`src/rtl/alarm_clock_pkg.sv`:
```
// Shared types and constants for the multi-alarm clock.
// Optional snooze storage is built when ALARM_CLOCK_SNOOZE_EN is defined.
package alarm_clock_pkg;

  typedef enum logic [2:0] {
    ST_IDLE   = 3'd0,
    ST_D0     = 3'd1,
    ST_D1     = 3'd2,
    ST_D2     = 3'd3,
    ST_D3     = 3'd4,
    ST_COMMIT = 3'd5
  } entry_state_e;

  typedef struct packed {
    logic [4:0] hours;
    logic [5:0] minutes;
  } hm_t;

  localparam int unsigned MAX_HOUR = 23;
  localparam int unsigned MAX_MIN  = 59;

  // Add up to 59 minutes, wrapping at 24h.
  function automatic hm_t hm_add(hm_t t, logic [5:0] add);
    hm_t        r;
    logic [6:0] m;
    r = t;
    m = 7'(t.minutes) + 7'(add);
    if (m > 7'(MAX_MIN)) begin
      m = m - 7'd60;
      r.hours = (t.hours == 5'(MAX_HOUR)) ? 5'd0 : t.hours + 5'd1;
    end
    r.minutes = m[5:0];
    return r;
  endfunction

endpackage

```
`src/rtl/keypad_entry.sv`:
```
// Button/key edge detect, four-digit HH:MM entry FSM and range check.
// commit_o pulses in COMMIT only when the entered time is in range.
module keypad_entry
  import alarm_clock_pkg::*;
#(
  parameter int SEL_W = 2
) (
  input  logic             clk,
  input  logic             reset,
  input  logic             time_btn_i,
  input  logic             alarm_btn_i,
  input  logic [9:0]       keys_i,
  input  logic [SEL_W-1:0] sel_i,
  output logic             commit_o,
  output logic             tgt_time_o,
  output logic [SEL_W-1:0] sel_o,
  output hm_t              hm_o,
  output logic             active_o
);

  entry_state_e     state_q, state_d;
  logic             tbtn_q, abtn_q;
  logic [9:0]       keys_q;
  logic             tgt_q, tgt_d;
  logic [SEL_W-1:0] sel_q, sel_d;
  logic [3:0][3:0]  dig_q, dig_d;
  logic             active_q;

  logic       t_rise, a_rise, key_ok, in_range;
  logic [9:0] k_rise;
  logic [3:0] key_val;
  logic [6:0] hh, mm;

  assign t_rise = time_btn_i & ~tbtn_q;
  assign a_rise = alarm_btn_i & ~abtn_q;
  assign k_rise = keys_i & ~keys_q;
  assign key_ok = $onehot(k_rise);

  always_comb begin
    key_val = '0;
    for (int i = 0; i < 10; i++)
      if (k_rise[i]) key_val = 4'(i);
  end

  // dig_q[3] holds the first digit typed (H1)
  assign hh = 7'(dig_q[3]) * 7'd10 + 7'(dig_q[2]);
  assign mm = 7'(dig_q[1]) * 7'd10 + 7'(dig_q[0]);
  assign in_range = (hh <= 7'(MAX_HOUR)) && (mm <= 7'(MAX_MIN));

  always_comb begin
    state_d = state_q;
    tgt_d   = tgt_q;
    sel_d   = sel_q;
    dig_d   = dig_q;
    unique case (state_q)
      ST_IDLE: begin
        if (t_rise) begin
          state_d = ST_D0;
          tgt_d   = 1'b1;
        end else if (a_rise) begin
          state_d = ST_D0;
          tgt_d   = 1'b0;
          sel_d   = sel_i;
        end
      end
      ST_D0, ST_D1, ST_D2, ST_D3: begin
        if (t_rise || a_rise) begin
          state_d = ST_IDLE;
        end else if (key_ok) begin
          dig_d   = {dig_q[2:0], key_val};
          state_d = entry_state_e'(state_q + 3'd1);
        end
      end
      ST_COMMIT: state_d = ST_IDLE;
      default:   state_d = ST_IDLE;
    endcase
  end

  always_ff @(posedge clk or posedge reset) begin
    if (reset) begin
      state_q  <= ST_IDLE;
      tbtn_q   <= 1'b0;
      abtn_q   <= 1'b0;
      keys_q   <= '0;
      tgt_q    <= 1'b0;
      sel_q    <= '0;
      dig_q    <= '0;
      active_q <= 1'b0;
    end else begin
      state_q  <= state_d;
      tbtn_q   <= time_btn_i;
      abtn_q   <= alarm_btn_i;
      keys_q   <= keys_i;
      tgt_q    <= tgt_d;
      sel_q    <= sel_d;
      dig_q    <= dig_d;
      active_q <= (state_d != ST_IDLE);
    end
  end

  assign commit_o   = (state_q == ST_COMMIT) && in_range;
  assign tgt_time_o = tgt_q;
  assign sel_o      = sel_q;
  assign hm_o       = '{hours: hh[4:0], minutes: mm[5:0]};
  assign active_o   = active_q;

endmodule

```
`src/rtl/multi_alarm_clock.sv`:
```
// 24h clock with NUM_ALARMS keypad-programmed alarm slots.
// Snooze re-arm storage is built only with ALARM_CLOCK_SNOOZE_EN.
module multi_alarm_clock
  import alarm_clock_pkg::*;
#(
  parameter  int NUM_ALARMS     = 4,
  parameter  int CYCLES_PER_MIN = 15360,
  parameter  int SNOOZE_MIN     = 5,
  localparam int SEL_W = (NUM_ALARMS > 1) ? $clog2(NUM_ALARMS) : 1,
  localparam int PW    = (CYCLES_PER_MIN > 1) ? $clog2(CYCLES_PER_MIN) : 1
) (
  input  logic                  clk,
  input  logic                  reset,
  input  logic                  alarm_button,
  input  logic                  time_button,
  input  logic [9:0]            keypad_buttons,
  input  logic [SEL_W-1:0]      alarm_sel,
  input  logic                  alarm_off,
  input  logic                  snooze_button,
  output logic [4:0]            hours,
  output logic [5:0]            minutes,
  output logic [NUM_ALARMS-1:0] alarm_ring,
  output logic                  alarm_any,
  output logic                  entry_active
);

  logic             commit, tgt_time;
  logic [SEL_W-1:0] ent_sel;
  hm_t              ent_hm;

  keypad_entry #(.SEL_W(SEL_W)) u_entry (
    .clk        (clk),
    .reset      (reset),
    .time_btn_i (time_button),
    .alarm_btn_i(alarm_button),
    .keys_i     (keypad_buttons),
    .sel_i      (alarm_sel),
    .commit_o   (commit),
    .tgt_time_o (tgt_time),
    .sel_o      (ent_sel),
    .hm_o       (ent_hm),
    .active_o   (entry_active)
  );

  logic [PW-1:0]                presc_q, presc_d;
  hm_t                          now_q, now_d;
  hm_t [NUM_ALARMS-1:0]         alm_q, alm_d;
  logic [NUM_ALARMS-1:0]        en_q, en_d;
  logic [NUM_ALARMS-1:0]        ring_q, ring_d;
  logic                         any_q;
  logic                         off_q;
  logic tick, time_wr, alm_wr, chk, off_rise;

  assign tick     = (presc_q == PW'(CYCLES_PER_MIN - 1));
  assign time_wr  = commit & tgt_time;
  assign alm_wr   = commit & ~tgt_time;
  assign chk      = tick | time_wr;
  assign off_rise = alarm_off & ~off_q;

`ifdef ALARM_CLOCK_SNOOZE_EN
  hm_t [NUM_ALARMS-1:0]  snz_q, snz_d;
  logic [NUM_ALARMS-1:0] snz_en_q, snz_en_d;
  logic                  snzb_q;
  logic                  snz_rise;
  hm_t                   snz_at;

  assign snz_rise = snooze_button & ~snzb_q;
  assign snz_at   = hm_add(now_q, 6'(SNOOZE_MIN));
`else
  logic unused_snooze;
  assign unused_snooze = snooze_button;
`endif

  // A time write restarts the minute and swallows a coincident tick
  always_comb begin
    now_d   = now_q;
    presc_d = presc_q + PW'(1);
    if (time_wr) begin
      now_d   = ent_hm;
      presc_d = '0;
    end else if (tick) begin
      now_d   = hm_add(now_q, 6'd1);
      presc_d = '0;
    end
  end

  always_comb begin
    ring_d = ring_q;
    alm_d  = alm_q;
    en_d   = en_q;
`ifdef ALARM_CLOCK_SNOOZE_EN
    snz_d    = snz_q;
    snz_en_d = snz_en_q;
`endif
    for (int i = 0; i < NUM_ALARMS; i++) begin
      if (chk && en_q[i] && alm_q[i] == now_d) ring_d[i] = 1'b1;
`ifdef ALARM_CLOCK_SNOOZE_EN
      if (chk && snz_en_q[i] && snz_q[i] == now_d) begin
        ring_d[i]   = 1'b1;
        snz_en_d[i] = 1'b0;
      end
`endif
    end
    if (off_rise) ring_d = '0;
`ifdef ALARM_CLOCK_SNOOZE_EN
    if (snz_rise) begin
      for (int i = 0; i < NUM_ALARMS; i++) begin
        if (ring_q[i]) begin
          snz_d[i]    = snz_at;
          snz_en_d[i] = 1'b1;
        end
      end
      ring_d = '0;
    end
`endif
    for (int i = 0; i < NUM_ALARMS; i++) begin
      if (alm_wr && ent_sel == SEL_W'(i)) begin
        alm_d[i] = ent_hm;
        en_d[i]  = 1'b1;
`ifdef ALARM_CLOCK_SNOOZE_EN
        snz_en_d[i] = 1'b0;
`endif
      end
    end
  end

  always_ff @(posedge clk or posedge reset) begin
    if (reset) begin
      presc_q <= '0;
      now_q   <= '0;
      alm_q   <= '0;
      en_q    <= '0;
      ring_q  <= '0;
      any_q   <= 1'b0;
      off_q   <= 1'b0;
    end else begin
      presc_q <= presc_d;
      now_q   <= now_d;
      alm_q   <= alm_d;
      en_q    <= en_d;
      ring_q  <= ring_d;
      any_q   <= |ring_d;
      off_q   <= alarm_off;
    end
  end

`ifdef ALARM_CLOCK_SNOOZE_EN
  always_ff @(posedge clk or posedge reset) begin
    if (reset) begin
      snz_q    <= '0;
      snz_en_q <= '0;
      snzb_q   <= 1'b0;
    end else begin
      snz_q    <= snz_d;
      snz_en_q <= snz_en_d;
      snzb_q   <= snooze_button;
    end
  end
`endif

  assign hours      = now_q.hours;
  assign minutes    = now_q.minutes;
  assign alarm_ring = ring_q;
  assign alarm_any  = any_q;

endmodule

```
`config.mk`:
```
export PLATFORM = ihp-sg13g2
export DESIGN_NAME = multi_alarm_clock
export DESIGN_NICKNAME = d
export VERILOG_FILES = /design/src/rtl/alarm_clock_pkg.sv /design/src/rtl/keypad_entry.sv /design/src/rtl/multi_alarm_clock.sv
export SDC_FILE = /design/constraint.sdc
export NUM_CORES = 1
export LEC_CHECK = 0
export BUFFER_PORTS_ARGS = -buffer_cell sg13g2_buf_4
export CORE_AREA = 20 20 173 191
export DETAILED_ROUTE_END_ITERATION = 10
export DIE_AREA = 0 0 193 211
export PLACE_DENSITY = 0.79
export SLEW_MARGIN = 20
export SYNTH_ARGS = -nofsm -noshare
export SYNTH_HDL_FRONTEND = slang
export SYNTH_SLANG_ARGS = --single-unit
```
`constraint.sdc`:
```
create_clock -name clk -period 2.2 [get_ports clk]
set_input_delay 0 -clock clk [delete_from_list [all_inputs] [get_ports clk]]
set_output_delay 0 -clock clk [all_outputs]
set_load 0.01 [all_outputs]
```
[Word-level counts from Yosys, hierarchy flattened]
Index checks and enable logic that the tools add are counted.
Widths: inputs -> output; s select.
Storage, ports and cells
  output and inout port bits: 17
  flip-flop bits (word level): 114
  input bits: 18
Operators by class
  magnitude comparators: 3
  multiplexer cells: 28
  bitwise logic cells: 14
  eq/ne operators: 15
  reduce and logical (&&, ||, !) cells: 24
  $add $sub $neg: 16
  multiply operators: 2
Operator list (count)
  $eq 11x11->1: 4
  $mux 14: 2
  $mux 3: 8
  $mux 11: 2
  $add 4x4->4: 4
  $add 14x1->14 const B: 1
  $add 7x4->7: 2
  $eq 14x14->1 const B: 1
  $logic_and 1x1->1: 14
  $mul 4x3->6 const B: 2
  $mux 4: 3
  $add 1x1->2: 5
  $and 10x10->10: 1
  $mux 5: 2
  $not 10->10: 1
  $reduce_or 4->1: 2
  $add 6x1->7 const B: 1
  $gt 7x6->1 const B: 1
  $le 7x5->1 const B: 1
  $le 7x6->1 const B: 1
  $mux 1: 7
  $eq 3x2->1 const B: 2
  $eq 3x3->1 const B: 2
  $mux 6: 1
  other kinds (20): 32

[Longest topological paths before layout]
Gate-level depths: netlist of the first run.
  word-level depth: 12
  gate-level depth with buffers: 16
  gate-level depth less buffers: 11

[By module]
A second synthesis of the first run with hierarchy kept.
Unflattened totals
  cell total of the unflattened synthesis: 879
  area, all modules: 13739.9 µm²
By module, submodules not included
  multi_alarm_clock: cells each 658, instances 1, seq. area each 3870.1 µm², area each 9942.5 µm²
  keypad_entry: cells each 221, instances 1, seq. area each 1714.6 µm², area each 3797.5 µm²

[Least setup slack after synthesis of the first run]
No wires, ideal clock.
  kind: register to register
  start: register u_entry.dig_q[5] (netlist bit)
  end: register any_q, in the netlist alarm_any
  data required time: 2.084 ns
  period minus slack after synthesis: 1.988 ns
  arrival: 1.872 ns
  setup time: 0.116 ns
  setup slack: 0.212 ns
  stages on the path, launching flop included: 14
  cell sequence: dfrbpq_1 buf_8 nand3_1 a221oi_1 a21oi_2 xnor2_1 or3_1 buf_8 nand2_2 nor3_1 a221oi_1 or4_1 o21ai_1 or4_1
On the way
  cells in the longest elaborated chain, start to end: 12
  elaborated cells between the ends (all ways): 26
  classes of those cells: add/sub (1); mul (1); order compare (1); eq/ne (4); mux (6); bitwise (2); reduce/logical (11)
Ends and longest elaborated chain
  from (decl): line keypad_entry.sv:26  | logic [3:0][3:0] dig_q, dig_d;
  from (signal assigned): line keypad_entry.sv:96  | dig_q <= dig_d;
  $mul 4x3->6 (*): line keypad_entry.sv:47  | assign mm = 7'(dig_q[1]) * 7'd10 + 7'(dig_q[0]);
  $add 7x4->7 (*): line keypad_entry.sv:47
  $le 7x6->1: line keypad_entry.sv:48  | assign in_range = (hh <= 7'(MAX_HOUR)) && (mm <= 7'(MAX_MIN));
  $logic_and 1x1->1: line keypad_entry.sv:48
  $logic_and 1x1->1: line keypad_entry.sv:101  | assign commit_o = (state_q == ST_COMMIT) && in_range;
  $and 1x1->1: line multi_alarm_clock.sv:55  | assign time_wr = commit & tgt_time;
  $mux 11 or $or 1x1->1 (tied branches): line multi_alarm_clock.sv:78, multi_alarm_clock.sv:57
  $eq 11x11->1 or $logic_and 1x1->1 (tied branches): line multi_alarm_clock.sv:96  | if (chk && en_q[i] && alm_q[i] == now_d) ring_d[i] = 1'b1;
  $logic_and 1x1->1 (*): line multi_alarm_clock.sv:96
  $mux 1 (*): line multi_alarm_clock.sv:96
  $mux 4 (*): line multi_alarm_clock.sv:104  | if (off_rise) ring_d = '0;
  net ring_d[2]: line multi_alarm_clock.sv:49  | logic [NUM_ALARMS-1:0] ring_q, ring_d;
  $reduce_or 4->1 (*): line multi_alarm_clock.sv:142  | any_q <= |ring_d;
  to (signal assigned): line multi_alarm_clock.sv:142
  to (decl): line multi_alarm_clock.sv:50  | logic any_q;
Mark *: on every way through the listed nets, which the timed path passes. The rest lies on a longest branch.
A chain may end at the register's enable or synchronous reset.

[Final worst setup path of the first run]
  start: register presc_q[11]
  end: register any_q, in the netlist alarm_any
On the way
  cells in the longest elaborated chain, start to end: 8
  elaborated cells between the ends (all ways): 22
  classes of those cells: eq/ne (5); mux (7); bitwise (1); reduce/logical (9)
Ends and longest elaborated chain
  from (decl): line multi_alarm_clock.sv:45  | logic [PW-1:0] presc_q, presc_d;
  from (signal assigned): line multi_alarm_clock.sv:137  | presc_q <= presc_d;
  $eq 14x14->1 (*): line multi_alarm_clock.sv:54  | assign tick = (presc_q == PW'(CYCLES_PER_MIN - 1));
  $mux 11: line multi_alarm_clock.sv:81  | end else if (tick) begin
  $mux 11: line multi_alarm_clock.sv:78  | if (time_wr) begin
  $eq 11x11->1: line multi_alarm_clock.sv:96
  $logic_and 1x1->1 (*): line multi_alarm_clock.sv:96
  $mux 1 (*): line multi_alarm_clock.sv:96
  $mux 4 (*): line multi_alarm_clock.sv:104
  net ring_d[0]: line multi_alarm_clock.sv:49
  $reduce_or 4->1 (*): line multi_alarm_clock.sv:142
Marked as above.

==> results of run 1 <==
==> cell usage in the layout (no fill, tap or decap), types with 28 or more instances in the layout <==
master      n
buf_4      40
and2_1     29
buf_1     151
a21oi_1    30
inv_1      42
xnor2_1    28
nand3_1    34
buf_8      40
nand2_1    79
o21ai_1    76
dfrbpq_1  103
nor2_1     48
==> critical path, delay by kind of cell, from the launching register on <==
family                 cells  cell delay, ns
AND/OR/NAND/NOR            9            1.20
buffers and inverters      2            0.25
XOR/XNOR                   1            0.25
flip-flops                 1            0.22
AO/OA/AOI/OAI              1            0.10
==> what timing repair did <==
action	4_1_cts	5_1_grt
hold endpoints to repair	18	0
endpoints found under the setup margin	0	13
hold buffers	15	0
setup buffers	0	34
resized for setup	0	48
==> layer usage <==
layer	part of all wire [%]	global-route usage (%)	vias to the layer above
Metal5	0.012	0	-
Metal4	6.3	0.638	2
Metal3	41	12.5	260
Metal2	52	21.6	3038
Metal1	-	-	3365
==> logic make-up (layout without fill, tap and decap cells) <==
group / count (synthesis) / after routing / synth area share, %
xor+xnor: 49 / 49 / 5.66
compound gates: 165 / 165 / 13.6
flops: 114 / 114 / 44.5
buf+inv: 90 / 328 / 6.54
simple gates: 356 / 356 / 26.0
mux: 26 / 26 / 3.76
==> metrics by stage <==
step	TNS [ns]	hold WS [ns]	total power, mW
CTS	0	0.0844	8.22
global placement	0	0.0954	5.13
finish	0	0.0703	8.43
detailed placement	0	0.0959	5.18
global route	-0.0956	0.0759	8.78
floorplan	0	0.0322	4.64
==> registers in the layout (all words and copies together) (netlist names), 2 cells and up <==
name / flops
u_entry.keys_q: 10
presc_q: 14
u_entry.sel_o: 2
alarm_ring: 4
hours: 5
en_q: 4
alm_q: 44
u_entry.dig_q: 16
minutes: 6
u_entry.state_q: 3
==> cell type report <==
type	count	area [um2]	area share [%]
Timing Repair Buffer	236	2330	14.6
Inverter	29	160	1.00
Clock buffer	49	1500	9.44
Clock inverter	14	76.2	0.478
Multi-Input combinational cell	596	6260	39.3
Sequential cell	114	5600	35.2
==> worst max-delay path by stage <==
stage	start	endpoint	cells after the start
after floorplan	reset	alarm_any$_DFF_PP0_	1
after global placement	presc_q[9]$_DFF_PP0_	alarm_any$_DFF_PP0_	13
after detailed placement	u_entry.dig_q[14]$_DFFE_PP0P_	alarm_any$_DFF_PP0_	14
after CTS	presc_q[3]$_DFF_PP0_	alarm_any$_DFF_PP0_	13
after global routing	presc_q[12]$_DFF_PP0_	alarm_any$_DFF_PP0_	12
final	presc_q[11]$_DFF_PP0_	alarm_any$_DFF_PP0_	13
==> power breakdown <==
| group | internal, mW | switching, mW |
|---|---|---|
| combinational | 0.880 | 1.14 |
| sequential | 3.19 | 0.184 |
| clock | 2.17 | 0.861 |
==> results.sh, run 1 <==
export IMPL_critical_path_class="reg -> reg"
export IMPL_wirelength_um=26000
export IMPL_vias=6665
export IMPL_setup_viol=0
export IMPL_finalHoldViolCount=0
export IMPL_vias_per_cell=6.42
export IMPL_ys_ff_latch=114
export IMPL_die_h_um=211
export IMPL_port_buffers=33
export IMPL_final_nets=1044
export IMPL_slew_violations=0
export IMPL_pre_cts_slack_ns=0.0334
export IMPL_antenna_cells=0
export IMPL_synth_common_cells="dfrbpq_1 (114), nand2_1 (80), o21ai_1 (76)"
export IMPL_yosys_warnings=1
export IMPL_drt_iter0_markers=504
export IMPL_dp_cells=926
export IMPL_synth_area_leader_cell="dfrbpq_1"
export IMPL_synthToLayoutAreaGrowth_pct=26.8
export IMPL_fill_cells=1231
export IMPL_dieArea_um2=40700
export IMPL_cap_violations=0
export IMPL_drv_fanout=1
export IMPL_rr_startpoint="presc_q[11]$_DFF_PP0_"
export IMPL_cts_root_buffer="buf_8"
export IMPL_yosys_cell_types_count=35
export IMPL_antenna_found_initial=0
export IMPL_clk_latency_ns=0.37
export IMPL_cts_tree="built"
export IMPL_max_freq_ghz=0.469
export IMPL_first_pass_iters=5
export IMPL_clk_pin_slew_worst_paths_ns=0.02
export IMPL_violations="max-fanout violations"
export IMPL_cpPeakStageDelay_ns=0.25
export IMPL_status="complete, but fails checks"
export IMPL_syn_avg_cell_area_um2=15.7
export IMPL_slowest_stage="xor2_1"
export IMPL_synthFlopType="dfrbpq_1"
export IMPL_post_synth_top_count_cell="dfrbpq_1"
export IMPL_crit_arrival_ns=2.38
export IMPL_grt_first_pass_wirelength_um=40000
export IMPL_globalplace_congestion=0.501
export IMPL_r2r_slack_ns=0.07
export IMPL_cts_buffers=49
export IMPL_syn_inst=800
export IMPL_drt_metal2_wl_um=13600
export IMPL_fp_row_count=44
export IMPL_required_ns=2.45
export IMPL_cp_end_kind="flip-flop"
export IMPL_taps=0
export IMPL_critPathMostFrequentCell="nand2_1"
export IMPL_die_width_um=193
export IMPL_reg2reg_to="alarm_any$_DFF_PP0_"
export IMPL_cp_start_kind="flip-flop"
export IMPL_wl_per_cell_um=25.1
export IMPL_cp_max_fo=6
export IMPL_ioPinCount=35
export IMPL_fin_util_pct=62.8
export IMPL_synthesis_area_um2=12600
export IMPL_cts_max_level=5
export IMPL_slew_headroom_pct=84.1
export IMPL_ys_seq_area_share_pct=44.5
export IMPL_reg2reg_depth=13
export IMPL_hp_class="in -> async"
export IMPL_gr_total_overflow=0
export IMPL_drc=0
export IMPL_drive_above_1_share_pct=15.5
export IMPL_grt_usage_pct=8.44
export IMPL_cts_sinks=114
export IMPL_powerDensity_nw_per_um2=529
export IMPL_synth_area_top_cells="dfrbpq_1 (44%), o21ai_1 (5.5%), nand2_1 (4.6%)"
export IMPL_worst_slack_ns=0.0698
export IMPL_core_area_um2=25400
export IMPL_rsz0062_at_grt="yes"
export IMPL_start_util_pct=49.5
export IMPL_fin_crit_sh_pct=96.8
export IMPL_metal4_length_um=1640
export IMPL_final_cell_area_um2=15900
export IMPL_grt_max_degree=17
export IMPL_ir_drop_v=0.0399
export IMPL_grt_pass1_vias=6248
export IMPL_dr_wl_metal3_um=10700
export IMPL_hpwl_um=18900
export IMPL_synth_top_area_share_pct=44.5
export IMPL_place_area_um2=13600
export IMPL_stdcell_count=1038
export IMPL_tightestPinTransition_ns=0.398
export IMPL_leakagePower_nw=718
export IMPL_synth_nets=818
export IMPL_detail_route_antenna_nets=0
export IMPL_clock_skew_ns=0.00774
export IMPL_clk_path_buf_depth=3
export IMPL_path_cells="nand3_1 > nor3_2 > buf_1 > and4_1 > xor2_1 > nand2_1 > a22oi_1 > nor3_1 > nor4_1 > buf_2 > nand4_1 > nand2_1 > or4_1"
export IMPL_fin_crit_ns=2.13
Power figures use the tool's default switching activity.
==> inputs of run 2 (changes only) <==
- PLACE_DENSITY: 0.79 -> 0.77
- clock period: 2.2 -> 2.05 ns (I/O delays scaled with it)
==> results.sh, run 2 (synthesis gave the netlist of run 1 again) <==
export IMPL_status="complete, but fails checks"
export IMPL_violations="max-fanout violations, negative setup slack"
export IMPL_max_freq_ghz=0.469
export IMPL_startpoint="u_entry.dig_q[14]$_DFFE_PP0P_"
export IMPL_fp_row_count=44
export IMPL_port_buffers=33
export IMPL_vias_per_cell=6.36
export IMPL_hpwl_um=19400
export IMPL_crit_arrival_ns=2.38
export IMPL_clk_latency_ns=0.37
export IMPL_layout_common_cells="buf_1 (179), dfrbpq_1 (107), o21ai_1 (76), nand2_1 (76), buf_8 (58)"
export IMPL_hold_start="alarm_button"
export IMPL_worst_slack_ns=-0.0827
export IMPL_drc=0
export IMPL_taps=0
export IMPL_first_pass_iters=5
export IMPL_regMostFlops="alm_q"
export IMPL_fin_crit_sh_pct=104
export IMPL_hp_class="in -> reg"
export IMPL_slowest_stage="dfrbpq_2"
export IMPL_dieArea_um2=40700
export IMPL_cp_end_kind="flip-flop"
export IMPL_path_cells="or2_1 > a221oi_1 > and2_1 > nand4_1 > buf_1 > a21oi_2 > buf_8 > buf_8 > nand3_1 > buf_1 > a21o_1 > a22oi_1 > nand4_1 > nand2_1 > or4_1"
export IMPL_finalHoldViolCount=0
export IMPL_tightestPinTransition_ns=0.302
export IMPL_pre_cts_slack_ns=-0.0976
export IMPL_multiInputGateArea_um2=6330
export IMPL_cts_buffers=49
export IMPL_antenna_found_initial=0
export IMPL_cts_max_level=5
export IMPL_setup_viol=4
export IMPL_largest_reg_flops=44
export IMPL_fin_crit_ns=2.13
export IMPL_cts_root_buffer="buf_8"
export IMPL_cap_violations=0
export IMPL_tns_ns=-0.196
export IMPL_wl_per_cell_um=24.8
export IMPL_grt_pass1_vias=6562
export IMPL_final_common_cell="buf_1"
export IMPL_final_nets=1101
export IMPL_dr_wl_metal3_um=11100
export IMPL_clock_skew_ns=0.0101
export IMPL_drive_above_1_share_pct=18.0
export IMPL_critical_path_class="reg -> reg"
export IMPL_start_util_pct=49.5
export IMPL_cp_start_kind="flip-flop"
export IMPL_fill_cells=1172
export IMPL_drv_fanout=1
export IMPL_grt_usage_pct=8.86
export IMPL_leakagePower_nw=687
export IMPL_required_ns=2.30
export IMPL_powerDensity_nw_per_um2=555
export IMPL_drt_iter0_markers=492
export IMPL_synthToLayoutAreaGrowth_pct=33.0
export IMPL_vias=6960
export IMPL_cts_sinks=114
export IMPL_power_total_mw=9.28
export IMPL_detail_route_antenna_nets=0
export IMPL_r2r_slack_ns=-0.08
export IMPL_rr_startpoint="u_entry.dig_q[14]$_DFFE_PP0P_"
export IMPL_metal4_length_um=1880
export IMPL_slew_headroom_pct=88.0
export IMPL_cts_tree="built"
export IMPL_ioPinCount=35
export IMPL_register_area_um2=5600
export IMPL_grt_max_degree=17
export IMPL_wirelength_um=27200
export IMPL_clk_path_buf_depth=3
export IMPL_ir_drop_v=0.0140
export IMPL_grt_first_pass_wirelength_um=42100
export IMPL_gr_total_overflow=0
export IMPL_largestRegisters="alm_q x44, u_entry.dig_q x16, presc_q x14"
export IMPL_cp_max_fo=7
export IMPL_slew_violations=0
export IMPL_globalplace_congestion=0.493
export IMPL_cpPeakStageDelay_ns=0.20
export IMPL_clk_pin_slew_worst_paths_ns=0.03
export IMPL_antenna_cells=0
export IMPL_die_h_um=211
export IMPL_core_area_um2=25400
export IMPL_drt_metal2_wl_um=14200
export IMPL_die_width_um=193
export IMPL_rsz0062_at_grt="yes"
[run 2: changes by cell type in the layout (fill, tap and decap cells not counted), moves of 3 or more]
| cell | change |
|---|---|
| nor4_1 | -5 |
| dfrbpq_1 | +4 |
| dfrbpq_2 | -4 |
| nand2_2 | +3 |
| buf_2 | +10 |
| nor4_2 | +5 |
| buf_8 | +18 |
| buf_1 | +28 |
| nand2_1 | -3 |
[run 2: path summary, 6_finish.rpt]
| kind | cells after the start | end |
|---|---|---|
| worst max-delay path | 15 | alarm_any$_DFF_PP0_ |
| worst min-delay path | 2 | u_entry.abtn_q$_DFF_PP0_ |
| worst max register to register | 15 | alarm_any$_DFF_PP0_ |
| worst min register to register | 1 | en_q[1]$_DFFE_PP0P_ |
| max in group asynchronous | 6 | presc_q[11]$_DFF_PP0_ |
| min in group asynchronous | 3 | u_entry.dig_q[7]$_DFFE_PP0P_ |
[run 2: where the power goes]
part,internal [mW],total [mW],switching (mW)
combinational,1.10,2.43,1.33
clock,2.33,3.24,0.914
sequential,3.41,3.61,0.191
total,6.85,9.28,2.43
[run 2: timing repair]
action | 4_1_cts | 5_1_grt
endpoints found under the hold margin | 19 | 0
pin swaps | 24 | 41
hold buffers | 16 | 0
resized for setup | 25 | 63
setup endpoints to repair | 3 | 47
setup buffers | 21 | 29
[run 2: worst max-delay path: cells and delay by family (launching register included)]
family	cells	cell delay [ns]
AOI/OAI and AO/OA	4	0.53
and+or+nand+nor	7	0.85
buffers and inverters	4	0.44
DFF	1	0.20
[run 2: routing by layer]
| metal | vias up | part of all wire (%) | GRT usage, % |
|---|---|---|---|
| Metal2 | 3173 | 52 | 23.0 |
| Metal4 | 4 | 6.9 | 0.357 |
| Metal5 | - | 0.17 | 0 |
| Metal3 | 304 | 41 | 13.1 |
| Metal1 | 3479 | - | - |
[run 2: metrics by stage]
step	hold WS [ns]	std cells	util [%]	instance area, um2
global placement	0.0953	969	55.3	14000
detailed placement	0.0956	969	55.3	14000
finish	0.106	1095	65.8	16700
floorplan	0.0322	800	-	12600
CTS	0.0791	1069	63.6	16200
global route	0.0777	1095	65.8	16700
[run 2: area by class of cell]
type                    instances  area share (%)
repair buffers                293            18.2
clock buffers                  49            9.00
clock inverters                14           0.456
multi-input cells             596            37.9
inverters                      29           0.967
flip-flops and latches        114            33.5
==> inputs of run 3 (changes only) <==
- RECOVER_POWER: default -> 25
==> results.sh, run 3 (synthesis gave the netlist of run 1 again) <==
export IMPL_required_ns=2.30
export IMPL_rr_startpoint="u_entry.dig_q[14]$_DFFE_PP0P_"
export IMPL_grt_max_degree=17
export IMPL_cts_max_level=5
export IMPL_final_nets=1101
export IMPL_clk_pin_slew_worst_paths_ns=0.02
export IMPL_startpoint="u_entry.dig_q[14]$_DFFE_PP0P_"
export IMPL_die_h_um=211
export IMPL_largest_reg_flops=44
export IMPL_globalplace_congestion=0.493
export IMPL_max_freq_ghz=0.468
export IMPL_die_width_um=193
export IMPL_fin_crit_ns=2.13
export IMPL_dieArea_um2=40700
export IMPL_grt_first_pass_wirelength_um=42100
export IMPL_start_util_pct=49.5
export IMPL_worst_slack_ns=-0.0845
export IMPL_crit_arrival_ns=2.39
export IMPL_ioPinCount=35
export IMPL_layout_common_cells="buf_1 (182), dfrbpq_1 (107), o21ai_1 (76), nand2_1 (76), buf_8 (58)"
export IMPL_cts_buffers=49
export IMPL_wirelength_um=27200
export IMPL_gr_total_overflow=0
export IMPL_final_common_cell="buf_1"
export IMPL_critical_path_class="reg -> reg"
export IMPL_grt_pass1_vias=6562
export IMPL_synthToLayoutAreaGrowth_pct=32.9
export IMPL_detail_route_antenna_nets=0
export IMPL_antenna_found_initial=0
export IMPL_rsz0062_at_grt="yes"
export IMPL_antenna_cells=0
export IMPL_slew_headroom_pct=88.0
export IMPL_wl_per_cell_um=24.9
export IMPL_tightestPinTransition_ns=0.302
export IMPL_hp_class="in -> reg"
export IMPL_grt_usage_pct=8.86
export IMPL_largestRegisters="alm_q x44, u_entry.dig_q x16, presc_q x14"
export IMPL_cp_end_kind="flip-flop"
export IMPL_core_area_um2=25400
export IMPL_slew_violations=0
export IMPL_port_buffers=33
export IMPL_clk_path_buf_depth=3
export IMPL_vias=7001
export IMPL_cts_root_buffer="buf_8"
export IMPL_fin_crit_sh_pct=104
export IMPL_hold_start="alarm_sel[1]"
export IMPL_dp_cells=969
export IMPL_cap_violations=0
export IMPL_final_cell_area_um2=16700
export IMPL_vias_per_cell=6.39
export IMPL_hpwl_um=19400
export IMPL_drive_above_1_share_pct=16.3
export IMPL_leakagePower_nw=686
export IMPL_place_area_um2=14000
export IMPL_fill_cells=1173
export IMPL_stdcell_count=1095
export IMPL_regMostFlops="alm_q"
export IMPL_finalHoldViolCount=0
export IMPL_cts_tree="built"
export IMPL_ir_drop_v=0.0140
export IMPL_violations="max-fanout violations, negative setup slack"
export IMPL_cp_max_fo=7
export IMPL_drc=0
export IMPL_status="complete, but fails checks"
export IMPL_cp_start_kind="flip-flop"
export IMPL_fp_row_count=44
export IMPL_drt_iter0_markers=491
export IMPL_clock_skew_ns=0.00954
export IMPL_first_pass_iters=5
export IMPL_clk_latency_ns=0.37
export IMPL_cts_sinks=114
export IMPL_taps=0
export IMPL_drv_fanout=1
export IMPL_setup_viol=4
export IMPL_powerDensity_nw_per_um2=555
export IMPL_fin_util_pct=65.8
run 3: cell count changes in the layout (fill, tap and decap cells not counted):
cell,change
buf_1,+3
inv_1,+1
inv_2,-1
buf_4,-15
buf_2,-2
dlygate4sd2_1,+14
run 3: where the power goes:
part	internal [mW]	switching [mW]
registers	3.41	0.189
logic	1.10	1.32
clock network	2.33	0.920
total	6.84	2.43
run 3: what timing repair did:
item                                    4_1_cts  5_1_grt
resized for setup                            25       63
setup buffers                                21       29
hold buffers                                 16        0
pin swaps                                    24       41
endpoints found under the setup margin        3       47
hold endpoints to repair                     19        0
run 3: path summary, 6_finish.rpt:
kind                                                end  slack [ns]  depth (start not counted)
hold / removal             u_entry.sel_o[1]$_DFFE_PP0P_        0.22                          3
setup reg to reg                    alarm_any$_DFF_PP0_       -0.08                         15
hold reg to reg                     en_q[1]$_DFFE_PP0P_        0.28                          1
max in group asynchronous         presc_q[11]$_DFF_PP0_        0.84                          6
min in group asynchronous  u_entry.dig_q[7]$_DFFE_PP0P_        0.55                          3
setup / recovery                    alarm_any$_DFF_PP0_       -0.08                         15
run 3: worst max-delay path, cell delays in order (launching register included):
cell,delay (ns)
dfrbpq_2,0.20
or2_1,0.11
a221oi_1,0.17
and2_1,0.12
nand4_1,0.15
buf_1,0.12
a21oi_2,0.16
buf_8,0.14
buf_8,0.07
nand3_1,0.14
buf_1,0.12
a21o_1,0.11
a22oi_1,0.09
nand4_1,0.17
nand2_1,0.07
or4_1,0.09
run 3: metrics by stage:
step / power (mW) / worst slack, ns / TNS, ns / hold slack, ns
finish: 9.27 / -0.0845 / -0.203 / 0.215
global placement: 5.69 / -0.0413 / -0.0655 / 0.0953
CTS: 9.14 / 0.000693 / 0 / 0.0791
floorplan: 4.97 / 0.0618 / 0 / 0.0322
detailed placement: 5.74 / -0.0976 / -0.175 / 0.0956
global route: 9.71 / -0.184 / -2.13 / 0.201
run 3: final cells by class:
cell class,instances,area (um2),share of cell area [%]
clock buffers,49,1500,9.01
flip-flops and latches,114,5600,33.5
multi-input cells,596,6330,37.9
inverters,29,160,0.956
repair buffers,293,3020,18.1
clock inverters,14,76.2,0.456
run 3: metal layers:
layer | wire (um) | up-vias | part of all wire [%] | GRT usage (%)
Metal4 | 1910 | 3 | 7.0 | 0.357
Metal5 | 12 | - | 0.044 | 0
Metal1 | - | 3479 | - | -
Metal2 | 14100 | 3212 | 52 | 23.0
Metal3 | 11100 | 307 | 41 | 13.1
